==> config.mk <==
export PLATFORM = asap7
export DESIGN_NAME = axil_addr_demux
export DESIGN_NICKNAME = d
export VERILOG_FILES = /design/src/rtl/axil_pkg.sv /design/src/rtl/soc_addr_rules_pkg.sv /design/src/rtl/axil_addr_decode.sv /design/src/rtl/axil_addr_demux.sv
export SDC_FILE = /design/constraint.sdc
export NUM_CORES = 1
export LEC_CHECK = 0
export BUFFER_PORTS_ARGS = -buffer_cell BUFx2_ASAP7_75t_R
export CORE_ASPECT_RATIO = 0.75
export CORE_MARGIN = 1
export CORE_UTILIZATION = 41
export CORNER = BC
export DETAILED_ROUTE_END_ITERATION = 16
export PLACE_DENSITY = 0.68
export REMOVE_ABC_BUFFERS = 1
export SYNTH_ARGS = -nofsm -noshare
export SYNTH_HDL_FRONTEND = slang
export SYNTH_HIERARCHICAL = 1
export SYNTH_MINIMUM_KEEP_SIZE = 0
export SYNTH_SLANG_ARGS = --single-unit
==> constraint.sdc <==
# times in ps, capacitances in fF
create_clock -name clk_i -period 386 [get_ports clk_i]
set_clock_uncertainty 10 [all_clocks]
set_input_delay 19.3 -clock clk_i [delete_from_list [all_inputs] [get_ports clk_i]]
set_output_delay 19.3 -clock clk_i [all_outputs]
set_load 5 [all_outputs]
==> src/rtl/axil_pkg.sv <==
`default_nettype none
// ---------------------------------------------------------------------------
// axil_pkg : AXI4-Lite request/response bundles and response codes
// Rev 1.0
// ---------------------------------------------------------------------------
package axil_pkg;

  typedef struct packed {
    logic [31:0] aw_addr;
    logic [2:0]  aw_prot;
    logic        aw_valid;
    logic [31:0] w_data;
    logic [3:0]  w_strb;
    logic        w_valid;
    logic        b_ready;
    logic [31:0] ar_addr;
    logic [2:0]  ar_prot;
    logic        ar_valid;
    logic        r_ready;
  } axil_req_t;

  typedef struct packed {
    logic        aw_ready;
    logic        w_ready;
    logic [1:0]  b_resp;
    logic        b_valid;
    logic        ar_ready;
    logic [31:0] r_data;
    logic [1:0]  r_resp;
    logic        r_valid;
  } axil_resp_t;

  localparam logic [1:0] RESP_OKAY   = 2'b00;
  localparam logic [1:0] RESP_DECERR = 2'b11;

endpackage
`default_nettype wire

==> src/rtl/soc_addr_rules_pkg.sv <==
`default_nettype none
// ---------------------------------------------------------------------------
// soc_addr_rules_pkg : system address-map rule type
// Rev 1.0
// ---------------------------------------------------------------------------
package soc_addr_rules_pkg;

  // One address window; end_addr is exclusive.
  typedef struct packed {
    logic [31:0] start_addr;
    logic [31:0] end_addr;
  } addr_rule_t;

endpackage
`default_nettype wire

==> src/rtl/axil_addr_decode.sv <==
`default_nettype none
// ---------------------------------------------------------------------------
// axil_addr_decode : combinational rule matcher, lowest matching index wins
// Rev 1.0
// ---------------------------------------------------------------------------
module axil_addr_decode
  import soc_addr_rules_pkg::*;
#(
  parameter int unsigned NUM_SLAVES = 2,
  parameter int unsigned IDX_W      = (NUM_SLAVES > 1) ? $clog2(NUM_SLAVES) : 1
) (
  input  logic [31:0]                   i_addr,
  input  addr_rule_t [NUM_SLAVES-1:0]   i_rules,
  output logic [IDX_W-1:0]              o_idx,
  output logic                          o_no_match
);

  // Scan from the top down so the lowest matching index is the last written.
  always_comb begin
    o_idx      = '0;
    o_no_match = 1'b1;
    for (int i = NUM_SLAVES - 1; i >= 0; i--) begin
      if ((i_addr >= i_rules[i].start_addr) && (i_addr < i_rules[i].end_addr)) begin
        o_idx      = IDX_W'(i);
        o_no_match = 1'b0;
      end
    end
  end

endmodule
`default_nettype wire

==> src/rtl/axil_addr_demux.sv <==
`default_nettype none
// ---------------------------------------------------------------------------
// axil_addr_demux : AXI4-Lite 1-to-N address demux with internal DECERR slave
// Rev 1.0
// ---------------------------------------------------------------------------
module axil_addr_demux
  import axil_pkg::*;
  import soc_addr_rules_pkg::*;
#(
  parameter int unsigned NUM_SLAVES = 2,
  parameter int unsigned IDX_W      = (NUM_SLAVES > 1) ? $clog2(NUM_SLAVES) : 1
) (
  input  logic                          clk_i,
  input  logic                          rst_ni,
  input  addr_rule_t [NUM_SLAVES-1:0]   addr_rules_i,
  input  axil_req_t                     slv_req_i,
  output axil_resp_t                    slv_resp_o,
  output axil_req_t  [NUM_SLAVES-1:0]   mst_req_o,
  input  axil_resp_t [NUM_SLAVES-1:0]   mst_resp_i
);

  localparam logic [2:0] W_IDLE  = 3'd0;
  localparam logic [2:0] W_DATA  = 3'd1;
  localparam logic [2:0] W_FWD   = 3'd2;
  localparam logic [2:0] W_WAIT  = 3'd3;
  localparam logic [2:0] W_BRESP = 3'd4;

  localparam logic [1:0] R_IDLE = 2'd0;
  localparam logic [1:0] R_FWD  = 2'd1;
  localparam logic [1:0] R_WAIT = 2'd2;
  localparam logic [1:0] R_RESP = 2'd3;

  logic [2:0]       r_wstate;
  logic [31:0]      r_aw_addr;
  logic [2:0]       r_aw_prot;
  logic [IDX_W-1:0] r_widx;
  logic             r_werr;
  logic [31:0]      r_w_data;
  logic [3:0]       r_w_strb;
  logic             r_aw_vld;
  logic             r_w_vld;
  logic [1:0]       r_bresp;

  logic [1:0]       r_rstate;
  logic [31:0]      r_ar_addr;
  logic [2:0]       r_ar_prot;
  logic [IDX_W-1:0] r_ridx;
  logic [31:0]      r_rdata;
  logic [1:0]       r_rresp;

  logic [IDX_W-1:0] w_aw_idx;
  logic             w_aw_nomatch;
  logic [IDX_W-1:0] w_ar_idx;
  logic             w_ar_nomatch;

  logic             w_aw_rdy;
  logic             w_w_rdy;
  logic             w_b_vld;
  logic [1:0]       w_b_resp;
  logic             w_ar_rdy;
  logic             w_r_vld;
  logic [31:0]      w_r_data;
  logic [1:0]       w_r_resp;

  axil_addr_decode #(.NUM_SLAVES(NUM_SLAVES), .IDX_W(IDX_W)) u_aw_decode (
    .i_addr     (slv_req_i.aw_addr),
    .i_rules    (addr_rules_i),
    .o_idx      (w_aw_idx),
    .o_no_match (w_aw_nomatch)
  );

  axil_addr_decode #(.NUM_SLAVES(NUM_SLAVES), .IDX_W(IDX_W)) u_ar_decode (
    .i_addr     (slv_req_i.ar_addr),
    .i_rules    (addr_rules_i),
    .o_idx      (w_ar_idx),
    .o_no_match (w_ar_nomatch)
  );

  // Payload is broadcast; only the latched port sees valid/ready, and only its readies are heard.
  always_comb begin
    w_aw_rdy = 1'b0;
    w_w_rdy  = 1'b0;
    w_b_vld  = 1'b0;
    w_b_resp = RESP_OKAY;
    w_ar_rdy = 1'b0;
    w_r_vld  = 1'b0;
    w_r_data = '0;
    w_r_resp = RESP_OKAY;
    for (int i = 0; i < NUM_SLAVES; i++) begin
      mst_req_o[i]         = '0;
      mst_req_o[i].aw_addr = r_aw_addr;
      mst_req_o[i].aw_prot = r_aw_prot;
      mst_req_o[i].w_data  = r_w_data;
      mst_req_o[i].w_strb  = r_w_strb;
      mst_req_o[i].ar_addr = r_ar_addr;
      mst_req_o[i].ar_prot = r_ar_prot;
      if (r_widx == IDX_W'(i)) begin
        mst_req_o[i].aw_valid = r_aw_vld;
        mst_req_o[i].w_valid  = r_w_vld;
        mst_req_o[i].b_ready  = (r_wstate == W_WAIT);
        w_aw_rdy = mst_resp_i[i].aw_ready;
        w_w_rdy  = mst_resp_i[i].w_ready;
        w_b_vld  = mst_resp_i[i].b_valid;
        w_b_resp = mst_resp_i[i].b_resp;
      end
      if (r_ridx == IDX_W'(i)) begin
        mst_req_o[i].ar_valid = (r_rstate == R_FWD);
        mst_req_o[i].r_ready  = (r_rstate == R_WAIT);
        w_ar_rdy = mst_resp_i[i].ar_ready;
        w_r_vld  = mst_resp_i[i].r_valid;
        w_r_data = mst_resp_i[i].r_data;
        w_r_resp = mst_resp_i[i].r_resp;
      end
    end
  end

  always_comb begin
    slv_resp_o          = '0;
    slv_resp_o.aw_ready = (r_wstate == W_IDLE);
    slv_resp_o.w_ready  = (r_wstate == W_DATA);
    slv_resp_o.b_valid  = (r_wstate == W_BRESP);
    slv_resp_o.b_resp   = r_bresp;
    slv_resp_o.ar_ready = (r_rstate == R_IDLE);
    slv_resp_o.r_valid  = (r_rstate == R_RESP);
    slv_resp_o.r_data   = r_rdata;
    slv_resp_o.r_resp   = r_rresp;
  end

  always_ff @(posedge clk_i or negedge rst_ni) begin
    if (!rst_ni) begin
      r_wstate  <= W_IDLE;
      r_aw_addr <= '0;
      r_aw_prot <= '0;
      r_widx    <= '0;
      r_werr    <= 1'b0;
      r_w_data  <= '0;
      r_w_strb  <= '0;
      r_aw_vld  <= 1'b0;
      r_w_vld   <= 1'b0;
      r_bresp   <= RESP_OKAY;
    end else begin
      case (r_wstate)
        W_IDLE: begin
          if (slv_req_i.aw_valid) begin
            r_aw_addr <= slv_req_i.aw_addr;
            r_aw_prot <= slv_req_i.aw_prot;
            r_widx    <= w_aw_idx;
            r_werr    <= w_aw_nomatch;
            r_wstate  <= W_DATA;
          end
        end
        W_DATA: begin
          if (slv_req_i.w_valid) begin
            r_w_data <= slv_req_i.w_data;
            r_w_strb <= slv_req_i.w_strb;
            if (r_werr) begin
              r_bresp  <= RESP_DECERR;
              r_wstate <= W_BRESP;
            end else begin
              r_aw_vld <= 1'b1;
              r_w_vld  <= 1'b1;
              r_wstate <= W_FWD;
            end
          end
        end
        W_FWD: begin
          // AW and W may complete in either order or together.
          if (w_aw_rdy) r_aw_vld <= 1'b0;
          if (w_w_rdy)  r_w_vld  <= 1'b0;
          if ((!r_aw_vld || w_aw_rdy) && (!r_w_vld || w_w_rdy)) begin
            r_wstate <= W_WAIT;
          end
        end
        W_WAIT: begin
          if (w_b_vld) begin
            r_bresp  <= w_b_resp;
            r_wstate <= W_BRESP;
          end
        end
        W_BRESP: begin
          if (slv_req_i.b_ready) r_wstate <= W_IDLE;
        end
        default: r_wstate <= W_IDLE;
      endcase
    end
  end

  always_ff @(posedge clk_i or negedge rst_ni) begin
    if (!rst_ni) begin
      r_rstate  <= R_IDLE;
      r_ar_addr <= '0;
      r_ar_prot <= '0;
      r_ridx    <= '0;
      r_rdata   <= '0;
      r_rresp   <= RESP_OKAY;
    end else begin
      case (r_rstate)
        R_IDLE: begin
          if (slv_req_i.ar_valid) begin
            r_ar_addr <= slv_req_i.ar_addr;
            r_ar_prot <= slv_req_i.ar_prot;
            r_ridx    <= w_ar_idx;
            if (w_ar_nomatch) begin
              r_rresp  <= RESP_DECERR;
              r_rdata  <= '0;
              r_rstate <= R_RESP;
            end else begin
              r_rstate <= R_FWD;
            end
          end
        end
        R_FWD: begin
          if (w_ar_rdy) r_rstate <= R_WAIT;
        end
        R_WAIT: begin
          if (w_r_vld) begin
            r_rdata  <= w_r_data;
            r_rresp  <= w_r_resp;
            r_rstate <= R_RESP;
          end
        end
        R_RESP: begin
          if (slv_req_i.r_ready) r_rstate <= R_IDLE;
        end
        default: r_rstate <= R_IDLE;
      endcase
    end
  end

endmodule
`default_nettype wire

==> results of run 1 <==
[registers in the layout, summed over array words and instances, names as in the netlist]
signal / cells
r_werr: 1
r_rdata: 32
r_aw_addr: 32
r_widx: 1
r_w_strb: 4
r_aw_vld: 1
r_ar_addr: 32
r_ar_prot: 3
r_wstate: 3
r_aw_prot: 3
r_rstate: 2
r_w_data: 32
r_bresp: 2
r_w_vld: 1
r_rresp: 2
r_ridx: 1
[cells in the final DEF, fill, tap and decap left out, types with 13 or more instances in the layout]
cell,count
AO21x1,151
AND3x1,26
TIEHIx1,152
INVx1,359
AOI21x1,13
AO22x1,24
XOR2x2,22
OR2x2,21
OA211x2,52
AO221x1,51
MAJx2,69
AND4x1,20
OAI22x1,15
XNOR2x1,18
OA21x2,68
XNOR2x2,127
NAND2x1,37
BUFx2,1163
AND2x2,39
BUFx16f,16
AOI22x1,19
NOR2x1,135
DFFASRHQNx1,152
OAI21x1,17
[routing by layer]
metal  part of all wire (%)  global-route usage (%)  wire, um  vias to the layer above
M7                        0                       0         0                        -
M6                        0                       0         0                        0
M5                      6.0                    4.62       447                        0
M4                       16                    7.12      1180                      400
M3                       45                    26.5      3400                     1986
M2                       33                    29.4      2480                    11000
M1                        -                       -         -                     7719
[metrics by stage]
| stage | total power [W] | area [um2] | util (%) | hold WS (ps) |
|---|---|---|---|---|
| finish | 0.00582 | 301 | 59.4 | 0.971 |
| global route | 0.00597 | 301 | 59.4 | -1.57 |
| detailed placement | 0.00440 | 250 | 49.3 | 24.2 |
| floorplan | 0.00347 | 201 | - | -7.60 |
| CTS | 0.00571 | 295 | 58.3 | -9.41 |
| global placement | 0.00438 | 250 | 49.3 | 24.2 |
[final timing paths]
| kind | end | startpoint | slack [ps] |
|---|---|---|---|
| worst max-delay path | r_rdata[19] | slv_req_i[36] | 31 |
| worst min-delay path | r_rdata[20] | rst_ni | 1 |
| worst max register to register | r_rdata[19] | r_rstate[1] | 92 |
| worst min register to register | r_rresp[1] | r_rresp[1] | 41 |
| max in group asynchronous | r_aw_addr[22] | rst_ni | 280 |
| min in group clk_i | r_w_data[2] | slv_req_i[45] | 1 |
[cells by family (layout without fill, tap and decap cells)]
group	Yosys count	in the layout	share of synthesized area, %
adders and majority gates	69	69	4.30
other	1	152	0.0208
AOI/OAI and AO/OA	453	453	25.4
and+or+nand+nor	325	325	14.7
DFF	152	152	27.4
xor gates and xnor gates	167	167	12.9
buffers and inverters	558	1573	15.3
[report_power, final]
part	internal (W)	switching, W	total (W)	leakage (nW)
registers	0.00104	0.000242	0.00128	17.6
clock network	0.000453	0.000339	0.000792	6.98
logic	0.00168	0.00206	0.00375	143
[final cells by class]
cell class	count	share of cell area, %
clock inverter	14	1.14
timing repair buffer	1178	28.6
inverter	363	5.30
tap	181	1.75
multi-input combinational	1014	40.0
tie	152	2.21
clock buffer	18	1.84
sequential	152	19.1
[worst reg2reg max path, stage delays in order (launching register included)]
cell and delay [ps]:
DFFASRHQNx1 67, INVx3 18, AND3x1 88, AO221x1 47, BUFx2 15, OA21x2 16
BUFx2 14
[repair_timing]
item                                    in CTS  in global routing
resized for setup                            0                  0
hold endpoints to repair                   206                 67
hold buffers                               499                 80
endpoints found under the setup margin       0                  0
setup buffers                                0                  0
==> summary.md, run 1 <==
| Metric | Value |
|---|---|
| Fin crit period | `355 ps` |
| Placer congestion estimate | `about 0.62` |
| Setup TNS | `0 ps` |
| CP max-delay cell | `OR4x2` |
| Top cells by count, synth | `359 x INVx1, 152 x DFFASRHQNx1, 151 x AO21x1` |
| Ant diodes | `0` |
| Yosys warnings | `34` |
| Die ar. | `a little over 600 um2` |
| Crit-path cells | `BUFx2 -> BUFx2 -> BUFx2 -> XNOR2x1 -> AND4x1 -> AND4x2 -> AND3x4 -> AND5x2 -> OA21x2 -> OR4x2 -> OA21x2 -> INVx1 -> AND2x2 -> OR4x2 -> BUFx3 -> AO221x1 -> BUFx2 -> OA21x2 -> BUFx2` |
| Area delta synth->final | `43.2%` |
| Synth Register Bits | `~150` |
| RSZ-0062 raised after global routing | `false` |
| DP Wirelength | `5330 um` |
| Slowest stage delay, CP | `between 30 and 40 ps` |
| Worst Path Arrival | `approximately 400 ps` |
| CTS tree | `built` |
| Count of cell types in the netlist | `47` |
| Initial DRC count | `roughly 530` |
| Most frequent cell after synthesis | `INVx1` |
| H-tree levels | `4` |
| Type of the worst min-delay path | `input pin to asynchronous set/reset pin` |
| Avg Inst Size Synth | `0.122 um2` |
| I/O pins | `586` |
| Remaining DRCs | `0` |
| Reg area | `a little under 60 um2` |
| Max_slew headroom | `43.9%` |
| Max IR drop VDD | `0.00883 V` |
| Stages on worst setup path | `19` |
| Synthesized instance count | `about 1700` |
| Final hold vios | `0` |
| Vias in the first global route | `a little under 20000` |
| Critical Path Start Type | `input pin` |
| Layout cell share with drive strength beyond 1 | `a little under three fifths` |
| Top_reg_cell synth | `DFFASRHQNx1` |
| CP Class | `input pin to flop` |
| Yosys top cell by area | `DFFASRHQNx1` |
| Final Max Tran Viols | `0` |
| Wirelength per Cell | `2.44 um` |
| Place WS | `about 24 ps` |
| Setup Viol. Count Final | `0` |
| CP required | `~430 ps` |
| Die width | `roughly 28 um` |
| Routed wire length | `7500 um` |
| Sequential area share after synthesis | `between 20% and 30%` |
| Post-synth ARST share | `100%` |
| Cell area power density | `~19000 nW/um2` |
| Clock buffer depth | `2` |
| Synth area leaders | `DFFASRHQNx1 27%, XNOR2x2 9.7%, INVx1 7.5%, AO21x1 6.3%, NOR2x1 5.6%` |
| Core area | `507 um2` |
| Post-Syn Area | `between 200 and 250 um2` |
| Critical Path End Type | `flop` |
| Clock tree sinks | `between 150 and 200` |
| Max Freq | `2820 MHz` |
| Vias per cell | `~7` |
| Area occupied by multi-input gates | `between 100 and 150 um2` |
| Critical Path Fanout Max | `19` |
| Leak | `~170 nW` |
| Root buffer cell | `BUFx8` |
| First-pass iteration count of the detailed router | `4` |
| Initial Util | `between 40% and 50%` |
| Measured slew at the worst slew-check pin | `between 150 and 200 ps` |
| First-pass GRT wire length | `roughly 10000 um` |
| Worst path most repeated cell | `BUFx2` |
| Largest net degree at the start of global routing | `60` |
| Synth top area share | `27.4%` |
| Tot GR Track Use | `between 10% and 20%` |
| Rows | `72` |
| Clock slew at reported path FFs | `13 ps` |
| GR Overflow Total | `0` |
| Post-route antenna net violation count | `0` |
| Fin cells | `between 3000 and 4000` |
| Via count | `between 20000 and 25000` |
| CTS buffer count | `17` |
| Die Ht | `21.6 um` |
| Run status | `finished clean` |
| Setup ws final | `a little over 30 ps` |
| Register-to-Register Path Depth | `6` |
| Final #Nets | `between 3000 and 4000` |
| Period utilization | `between 90% and 100%` |
| Layout fillers | `2371` |
| Cells after DPL | `about 2500` |
| Max-capacitance violation count | `0` |
| Crit path max-delay family | `simple AND/OR/NAND/NOR gates` |
| Skew-Pair Late Insertion Delay | `72 ps` |
| Critical path buffers and inverters | `7` |
| Port Buf Inserts | `around 600` |
(Power assumes the default switching activity.)
==> run 2, diff against run 1 <==
--- a/config.mk
+++ b/config.mk
@@ -8,10 +8,10 @@
 export BUFFER_PORTS_ARGS = -buffer_cell BUFx2_ASAP7_75t_R
 export CORE_ASPECT_RATIO = 0.75
 export CORE_MARGIN = 1
-export CORE_UTILIZATION = 41
+export CORE_UTILIZATION = 35
 export CORNER = BC
 export DETAILED_ROUTE_END_ITERATION = 16
-export PLACE_DENSITY = 0.68
+export GPL_TIMING_DRIVEN = 0
 export REMOVE_ABC_BUFFERS = 1
 export SYNTH_ARGS = -nofsm -noshare
 export SYNTH_HDL_FRONTEND = slang
==> run 2 against run 1 <==
Net effect: final cell count up 0.42%; largest power group unchanged; the flow now finishes with violations (setup timing); wire length down 3.5%; critical path depth down 3; clock power about the same; count of clock-buffer cells in the layout unchanged; die area up 16%; sequential share of layout area down 0.090 points; critical path type unchanged; fmax down 8.1%; critical endpoint unchanged; largest cell class unchanged; register-to-register slack worse by 17 ps; cell area up 0.47%; non-clock buffer count down 2; sequential power about the same.
==> summary.md, run 2 (same netlist as run 1, synthesis figures left out) <==
| Metric | Value |
|---|---|
| Measured slew at the worst slew-check pin | `188 ps` |
| Top Usage Layer GRT | `M2` |
| First-pass GRT wire length | `10400 um` |
| CP Class | `input pin to flop` |
| Final Max Tran Viols | `0` |
| Largest net degree at the start of global routing | `75` |
| DP Wirelength | `approximately 5300 um` |
| CTS tree | `built` |
| Leak | `169 nW` |
| Worst Path Arrival | `between 400 and 500 ps` |
| Setup ws final | `-0.0749 ps` |
| Initial Util | `35.4%` |
| RR Startpoint | `r_rstate[1]` |
| Vias in the first global route | `18900` |
| M3 usage in global routing | `between 20% and 30%` |
| GR Overflow Total | `0` |
| Max_slew headroom | `41.3%` |
| Violated checks | `setup timing` |
| Period utilization | `100%` |
| Core area | `between 500 and 600 um2` |
| Run status | `finished with violations` |
| Hold_sp | `slv_req_i[1]` |
| Root buffer cell | `BUFx8` |
| Layout cell share with drive strength beyond 1 | `a little under three fifths` |
| Via count | `around 21000` |
| Commonest non-fill, non-tap cell in the layout | `BUFx2` |
| CP required | `~420 ps` |
| Rows | `78` |
| Util after Layout | `approximately half` |
| CTS buffer count | `17` |
| Max-capacitance violation count | `0` |
| Layout fillers | `around 3000` |
| Max IR drop VDD | `0.00897 V` |
| Type of the worst min-delay path | `input pin to flop` |
| Skew-Pair Late Insertion Delay | `70 ps` |
| Critical Path Start Type | `input pin` |
| Area delta synth->final | `43.9%` |
| Wirelength per Cell | `2.35 um` |
| Clock tree sinks | `152` |
| Placer congestion estimate | `a little over 0.6` |
| Critical path buffers and inverters | `5` |
| Setup Viol. Count Final | `1` |
| CP max-delay cell | `OR4x2` |
| Crit-path cells | `BUFx2 -> BUFx2 -> XNOR2x1 -> OA211x2 -> AND4x2 -> AND3x4 -> AND5x2 -> OA21x2 -> OR4x2 -> OA21x2 -> INVx1 -> AND2x2 -> OR4x2 -> INVx5 -> OA21x2 -> BUFx2` |
| Port Buf Inserts | `585` |
| Die Ht | `between 20 and 25 um` |
| Setup TNS | `-0.0749 ps` |
| Routed wire length | `slightly above 7000 um` |
| Commonest non-fill, non-tap cells in the layout | `1168 x BUFx2, 359 x INVx1, 152 x DFFASRHQNx1, 152 x TIEHIx1, 151 x AO21x1` |
| Clock buffer depth | `2` |
| Initial DRC count | `roughly 540` |
| Worst setup path start | `slv_req_i[32]` |
| Critical Path Fanout Max | `35` |
| Total chip power | `between 0.005 and 0.006 W` |
| I/O pins | `approximately 600` |
| GRT M2 Usage | `26.7%` |
| Remaining DRCs | `0` |
| # Post-CTS Setup Buffers | `0` |
| Fin crit period | `between 300 and 400 ps` |
| Die width | `30.3 um` |
| Final #Nets | `~3200` |
| H-tree levels | `4` |
| First-pass iteration count of the detailed router | `4` |
| Critical Path End Type | `flop` |
| Die ar. | `a little over 700 um2` |
| Area of all placed cells without fillers | `a little over 300 um2` |
| M4 Resource Use GR | `around 5.3%` |
| Post-route antenna net violation count | `0` |
| Cell area power density | `between 15000 and 20000 nW/um2` |
| Final hold vios | `0` |
| Clock slew at reported path FFs | `12 ps` |
| Max Freq | `approximately 2600 MHz` |
| Dpl cell area | `about 250 um2` |
| Vias per cell | `between 6 and 7` |
| Slowest stage delay, CP | `approximately 65 ps` |
| Crit path max-delay family | `simple AND/OR/NAND/NOR gates` |
| Tot GR Track Use | `a little under an eighth` |
| Ant diodes | `0` |
[run 2: changes by cell type in the layout (fill, tap and decap cells not counted), sizes merged]
| cell | previous run | this run |
|---|---|---|
| CKINVDC | 9 | 8 |
| BUF | 1196 | 1194 |
| INV | 368 | 369 |
[run 2: worst reg2reg max path, delay by kind of cell (launching register included)]
family                 cells  stage delay (ps)
AO/OA/AOI/OAI              2               63
buffers and inverters      3               84
flip-flops                 1               66
AND/OR/NAND/NOR            1               66
[run 2: what timing repair did]
item | CTS | global route
gates resized for setup | 0 | 2
hold endpoints to repair | 202 | 77
endpoints found under the setup margin | 0 | 32
hold buffers | 502 | 82
[run 2: area by class of cell]
cell class              count  area (um2)  share of cell area [%]
clock buffers              18        5.54                    1.83
clock inverters            14        3.24                    1.07
inverters                 363        16.0                    5.28
multi-input cells        1014         121                    39.8
flip-flops and latches    152        57.6                    19.0
well taps                 196        5.72                    1.89
tie cells                 152        6.65                    2.20
repair buffers           1176        87.5                    28.9
[run 2: stage by stage]
step / cells / hold WS, ps / worst slack [ps]
6_report: 3085 / 1.41 / -0.0749
3_3_place_gp: 2462 / 24.2 / -36.5
5_1_grt: 3085 / 0.140 / -3.13
2_1_floorplan: 1681 / -7.60 / 33.7
4_1_cts: 3001 / -13.3 / 6.68
3_5_place_dp: 2467 / 24.3 / -34.5
[run 2: metal layers]
metal	vias to the layer above	routed length, um
M5	4	371
M4	377	1010
M1	7715	-
M6	0	0
M3	1784	3210
M7	-	0
M2	10900	2640
[run 2: power breakdown]
part,switching [W],internal [W],leakage [nW]
logic,0.00204,0.00172,144
registers,0.000234,0.00104,17.6
clock network,0.000337,0.000452,7.00
[run 2: worst paths after layout]
path | to | slack (ps) | depth (start not counted)
worst min-delay path | r_ar_addr[26] | 1 | 4
min in group asynchronous | r_rdata[24] | 7 | 6
worst min register to register | r_bresp[0] | 31 | 1
worst max register to register | r_rdata[19] | 75 | 6
max in group asynchronous | r_rdata[19] | 302 | 5
worst max-delay path | r_rdata[19] | -0.07 | 16
==> run 3, diff against run 2 <==
--- a/config.mk
+++ b/config.mk
@@ -15,6 +15,4 @@
 export REMOVE_ABC_BUFFERS = 1
 export SYNTH_ARGS = -nofsm -noshare
 export SYNTH_HDL_FRONTEND = slang
-export SYNTH_HIERARCHICAL = 1
-export SYNTH_MINIMUM_KEEP_SIZE = 0
 export SYNTH_SLANG_ARGS = --single-unit
==> run 3 against run 2 <==
Net effect: the flow now finishes without violations; wire length is 0.26% lower; synthesized cell count is 1.9% lower; cell area is 2.0% lower; core utilization is 0.10 points higher.
==> summary.md, run 3 <==
| Metric | Value |
|---|---|
| Initial Util | `roughly 35%` |
| Layout cell share with drive strength beyond 1 | `approximately 56%` |
| CP max-delay cell | `AOI221x1` |
| Register-to-Register Path Depth | `7` |
| CP required | `427 ps` |
| Layout fillers | `2858` |
| Routed wire length | `7220 um` |
| Place WS | `-43.5 ps` |
| Measured slew at the worst slew-check pin | `about 270 ps` |
| GRT M2 Usage | `26.8%` |
| Commonest non-fill, non-tap cells in the layout | `1149 x BUFx2, 319 x INVx1, 187 x AO21x1, 152 x DFFASRHQNx1, 152 x TIEHIx1` |
| CTS tree | `built` |
| H-tree levels | `4` |
| Tot GR Track Use | `11.9%` |
| Port Buf Inserts | `585` |
| Synth Register Bits | `approximately 150` |
| Rows | `77` |
| Period utilization | `a little over nine tenths` |
| Most frequent cell after synthesis | `INVx1` |
| Die ar. | `roughly 690 um2` |
| Crit-path cells | `INVx1 -> OA211x2 -> AO21x1 -> OR2x2 -> AOI221x1 -> OA22x2 -> BUFx2` |
| Hold slack | `between 4 and 5 ps` |
| Clock tree sinks | `roughly 150` |
| Clock buffer depth | `2` |
| Commonest non-fill, non-tap cell in the layout | `BUFx2` |
| Via count | `21100` |
| RR Startpoint | `r_rstate[1]` |
| Cell area power density | `approximately 19000 nW/um2` |
| Setup ws final | `between 20 and 25 ps` |
| Largest net degree at the start of global routing | `74` |
| Run status | `finished clean` |
| Post-synth ARST share | `100%` |
| Root buffer cell | `BUFx8` |
| Vias in the first global route | `19000` |
| Yosys warnings | `1` |
| Final Max Tran Viols | `0` |
| Leak | `158 nW` |
| Max Freq | `~2700 MHz` |
| Synthesized instance count | `between 1500 and 2000` |
| Max-capacitance violation count | `0` |
| Yosys top cell by area | `DFFASRHQNx1` |
| Critical Path End Type | `flop` |
| Final hold vios | `0` |
| First-pass iteration count of the detailed router | `5` |
| Post-Syn Area | `around 200 um2` |
| Total chip power | `0.00565 W` |
| CTS buffer count | `17` |
| Die width | `30.0 um` |
| Critical Path Start Type | `flop` |
| Remaining DRCs | `0` |
| DP Wirelength | `roughly 5300 um` |
| Synth top area share | `between 20% and 30%` |
| Avg Inst Size Synth | `about 0.12 um2` |
| I/O pins | `a little under 600` |
| Critical Path Fanout Max | `37` |
| Hold_sp | `mst_resp_i[77]` |
| Max_slew headroom | `between 10% and 20%` |
| Type of the worst min-delay path | `input pin to flop` |
| Sequential area share after synthesis | `28.0%` |
| Core area | `between 500 and 600 um2` |
| Reg2reg end | `r_rdata[6]` |
| Worst setup path start | `r_rstate[1]` |
| Slowest stage delay, CP | `95 ps` |
| Vias per cell | `7.00` |
| CP Class | `flop to flop` |
| GR Overflow Total | `0` |
| CP endpoint | `r_rdata[6]` |
| Setup Viol. Count Final | `0` |
| Area delta synth->final | `44.0%` |
| Max IR drop VDD | `a little under 0.008 V` |
| M4 Wirelength | `roughly 1000 um` |
| RSZ-0062 raised after global routing | `false` |
| Final #Nets | `about 3100` |
| Synth area leaders | `DFFASRHQNx1 28%, XNOR2x2 8.5%, AO21x1 7.9%, BUFx2 6.9%, INVx1 6.8%` |
| Die Ht | `roughly 23 um` |
| Ant diodes | `0` |
| Reg2Reg Setup Slack | `between 20 and 25 ps` |
| Count of cell types in the netlist | `41` |
| Wirelength per Cell | `2.40 um` |
| # Post-CTS Setup Buffers | `0` |
| M4 Resource Use GR | `approximately 4.8%` |
| Initial DRC count | `around 530` |
| Post-route antenna net violation count | `0` |
| Routed length on M2 | `roughly 2500 um` |
| Clock slew at reported path FFs | `about 12 ps` |
| Routed wl M3 | `3310 um` |
| First-pass GRT wire length | `10400 um` |
| Skew-Pair Late Insertion Delay | `about 68 ps` |
| Fin crit period | `366 ps` |
| M3 usage in global routing | `between 20 and 25%` |
| Util after Layout | `just over 50%` |
| Top Usage Layer GRT | `M2` |
| Top cells by count, synth | `319 x INVx1, 196 x BUFx2, 187 x AO21x1` |
| Worst Path Arrival | `407 ps` |
| Placer congestion estimate | `0.599` |
| Top_reg_cell synth | `DFFASRHQNx1` |
## run 3: where the power goes
part | switching (W) | internal, W | leakage (nW)
registers | 0.000187 | 0.00103 | 17.6
clock network | 0.000350 | 0.000441 | 7.03
logic | 0.00201 | 0.00163 | 133
## run 3: critical path, delay by kind of cell, from the launching register on
kind | cells | cell delay, ps
simple gates | 1 | 47
buf+inv | 2 | 37
flops | 1 | 64
compound gates | 4 | 184
## run 3: kinds of logic (layout without fill, tap and decap cells)
family / count (synthesis) / count (layout) / synth area share [%]
other: 1 / 152 / 0.0212
AND/OR/NAND/NOR: 297 / 297 / 12.9
XOR/XNOR: 141 / 141 / 11.0
buffers and inverters: 533 / 1506 / 14.9
AO/OA/AOI/OAI: 546 / 547 / 31.7
adder cells (fa/ha/maj): 23 / 23 / 1.46
flip-flops: 152 / 152 / 28.0
## run 3: final cells by class
class	instances	area (um2)	area share [%]
multi-input cells	1008	118	39.7
flip-flops and latches	152	57.6	19.4
clock buffers	17	5.31	1.79
repair buffers	1155	85.5	28.8
tie cells	152	6.65	2.24
well taps	193	5.63	1.90
inverters	319	14.0	4.70
clock inverters	15	4.11	1.39
## run 3: repair_timing
| item | 4_1_cts | 5_1_grt |
|---|---|---|
| resized for setup | 1 | 0 |
| setup endpoints to repair | 33 | 0 |
| hold buffers | 491 | 74 |
| hold endpoints to repair | 260 | 69 |
## run 3: worst min-delay path by stage
stage | to | slack (ps) | cells past startpoint
CTS | r_w_strb[2] | -13 | 5
detailed placement | r_w_data[26] | 14 | 1
global placement | r_w_data[25] | 24 | 2
floorplan | r_ar_addr[0] | -8 | 0
global route | r_w_data[11] | 0.8 | 6
finish | r_wstate[0] | 4 | 6
## run 3: layer usage
metal | vias up | part of all wire [%]
M5 | 2 | 5.2
M3 | 1918 | 46
M2 | 11000 | 35
M4 | 404 | 14
M7 | - | 0
M6 | 0 | 0
M1 | 7714 | -
## run 3: per-stage QoR
step                      instance area [um2]  setup TNS, ps  std cells
after global routing                      297              0       3011
after CTS                                 291              0       2937
after detailed placement                  246          -1426       2413
final                                     297              0       3011
after floorplan                           196              0       1630
after global placement                    244          -1304       2408
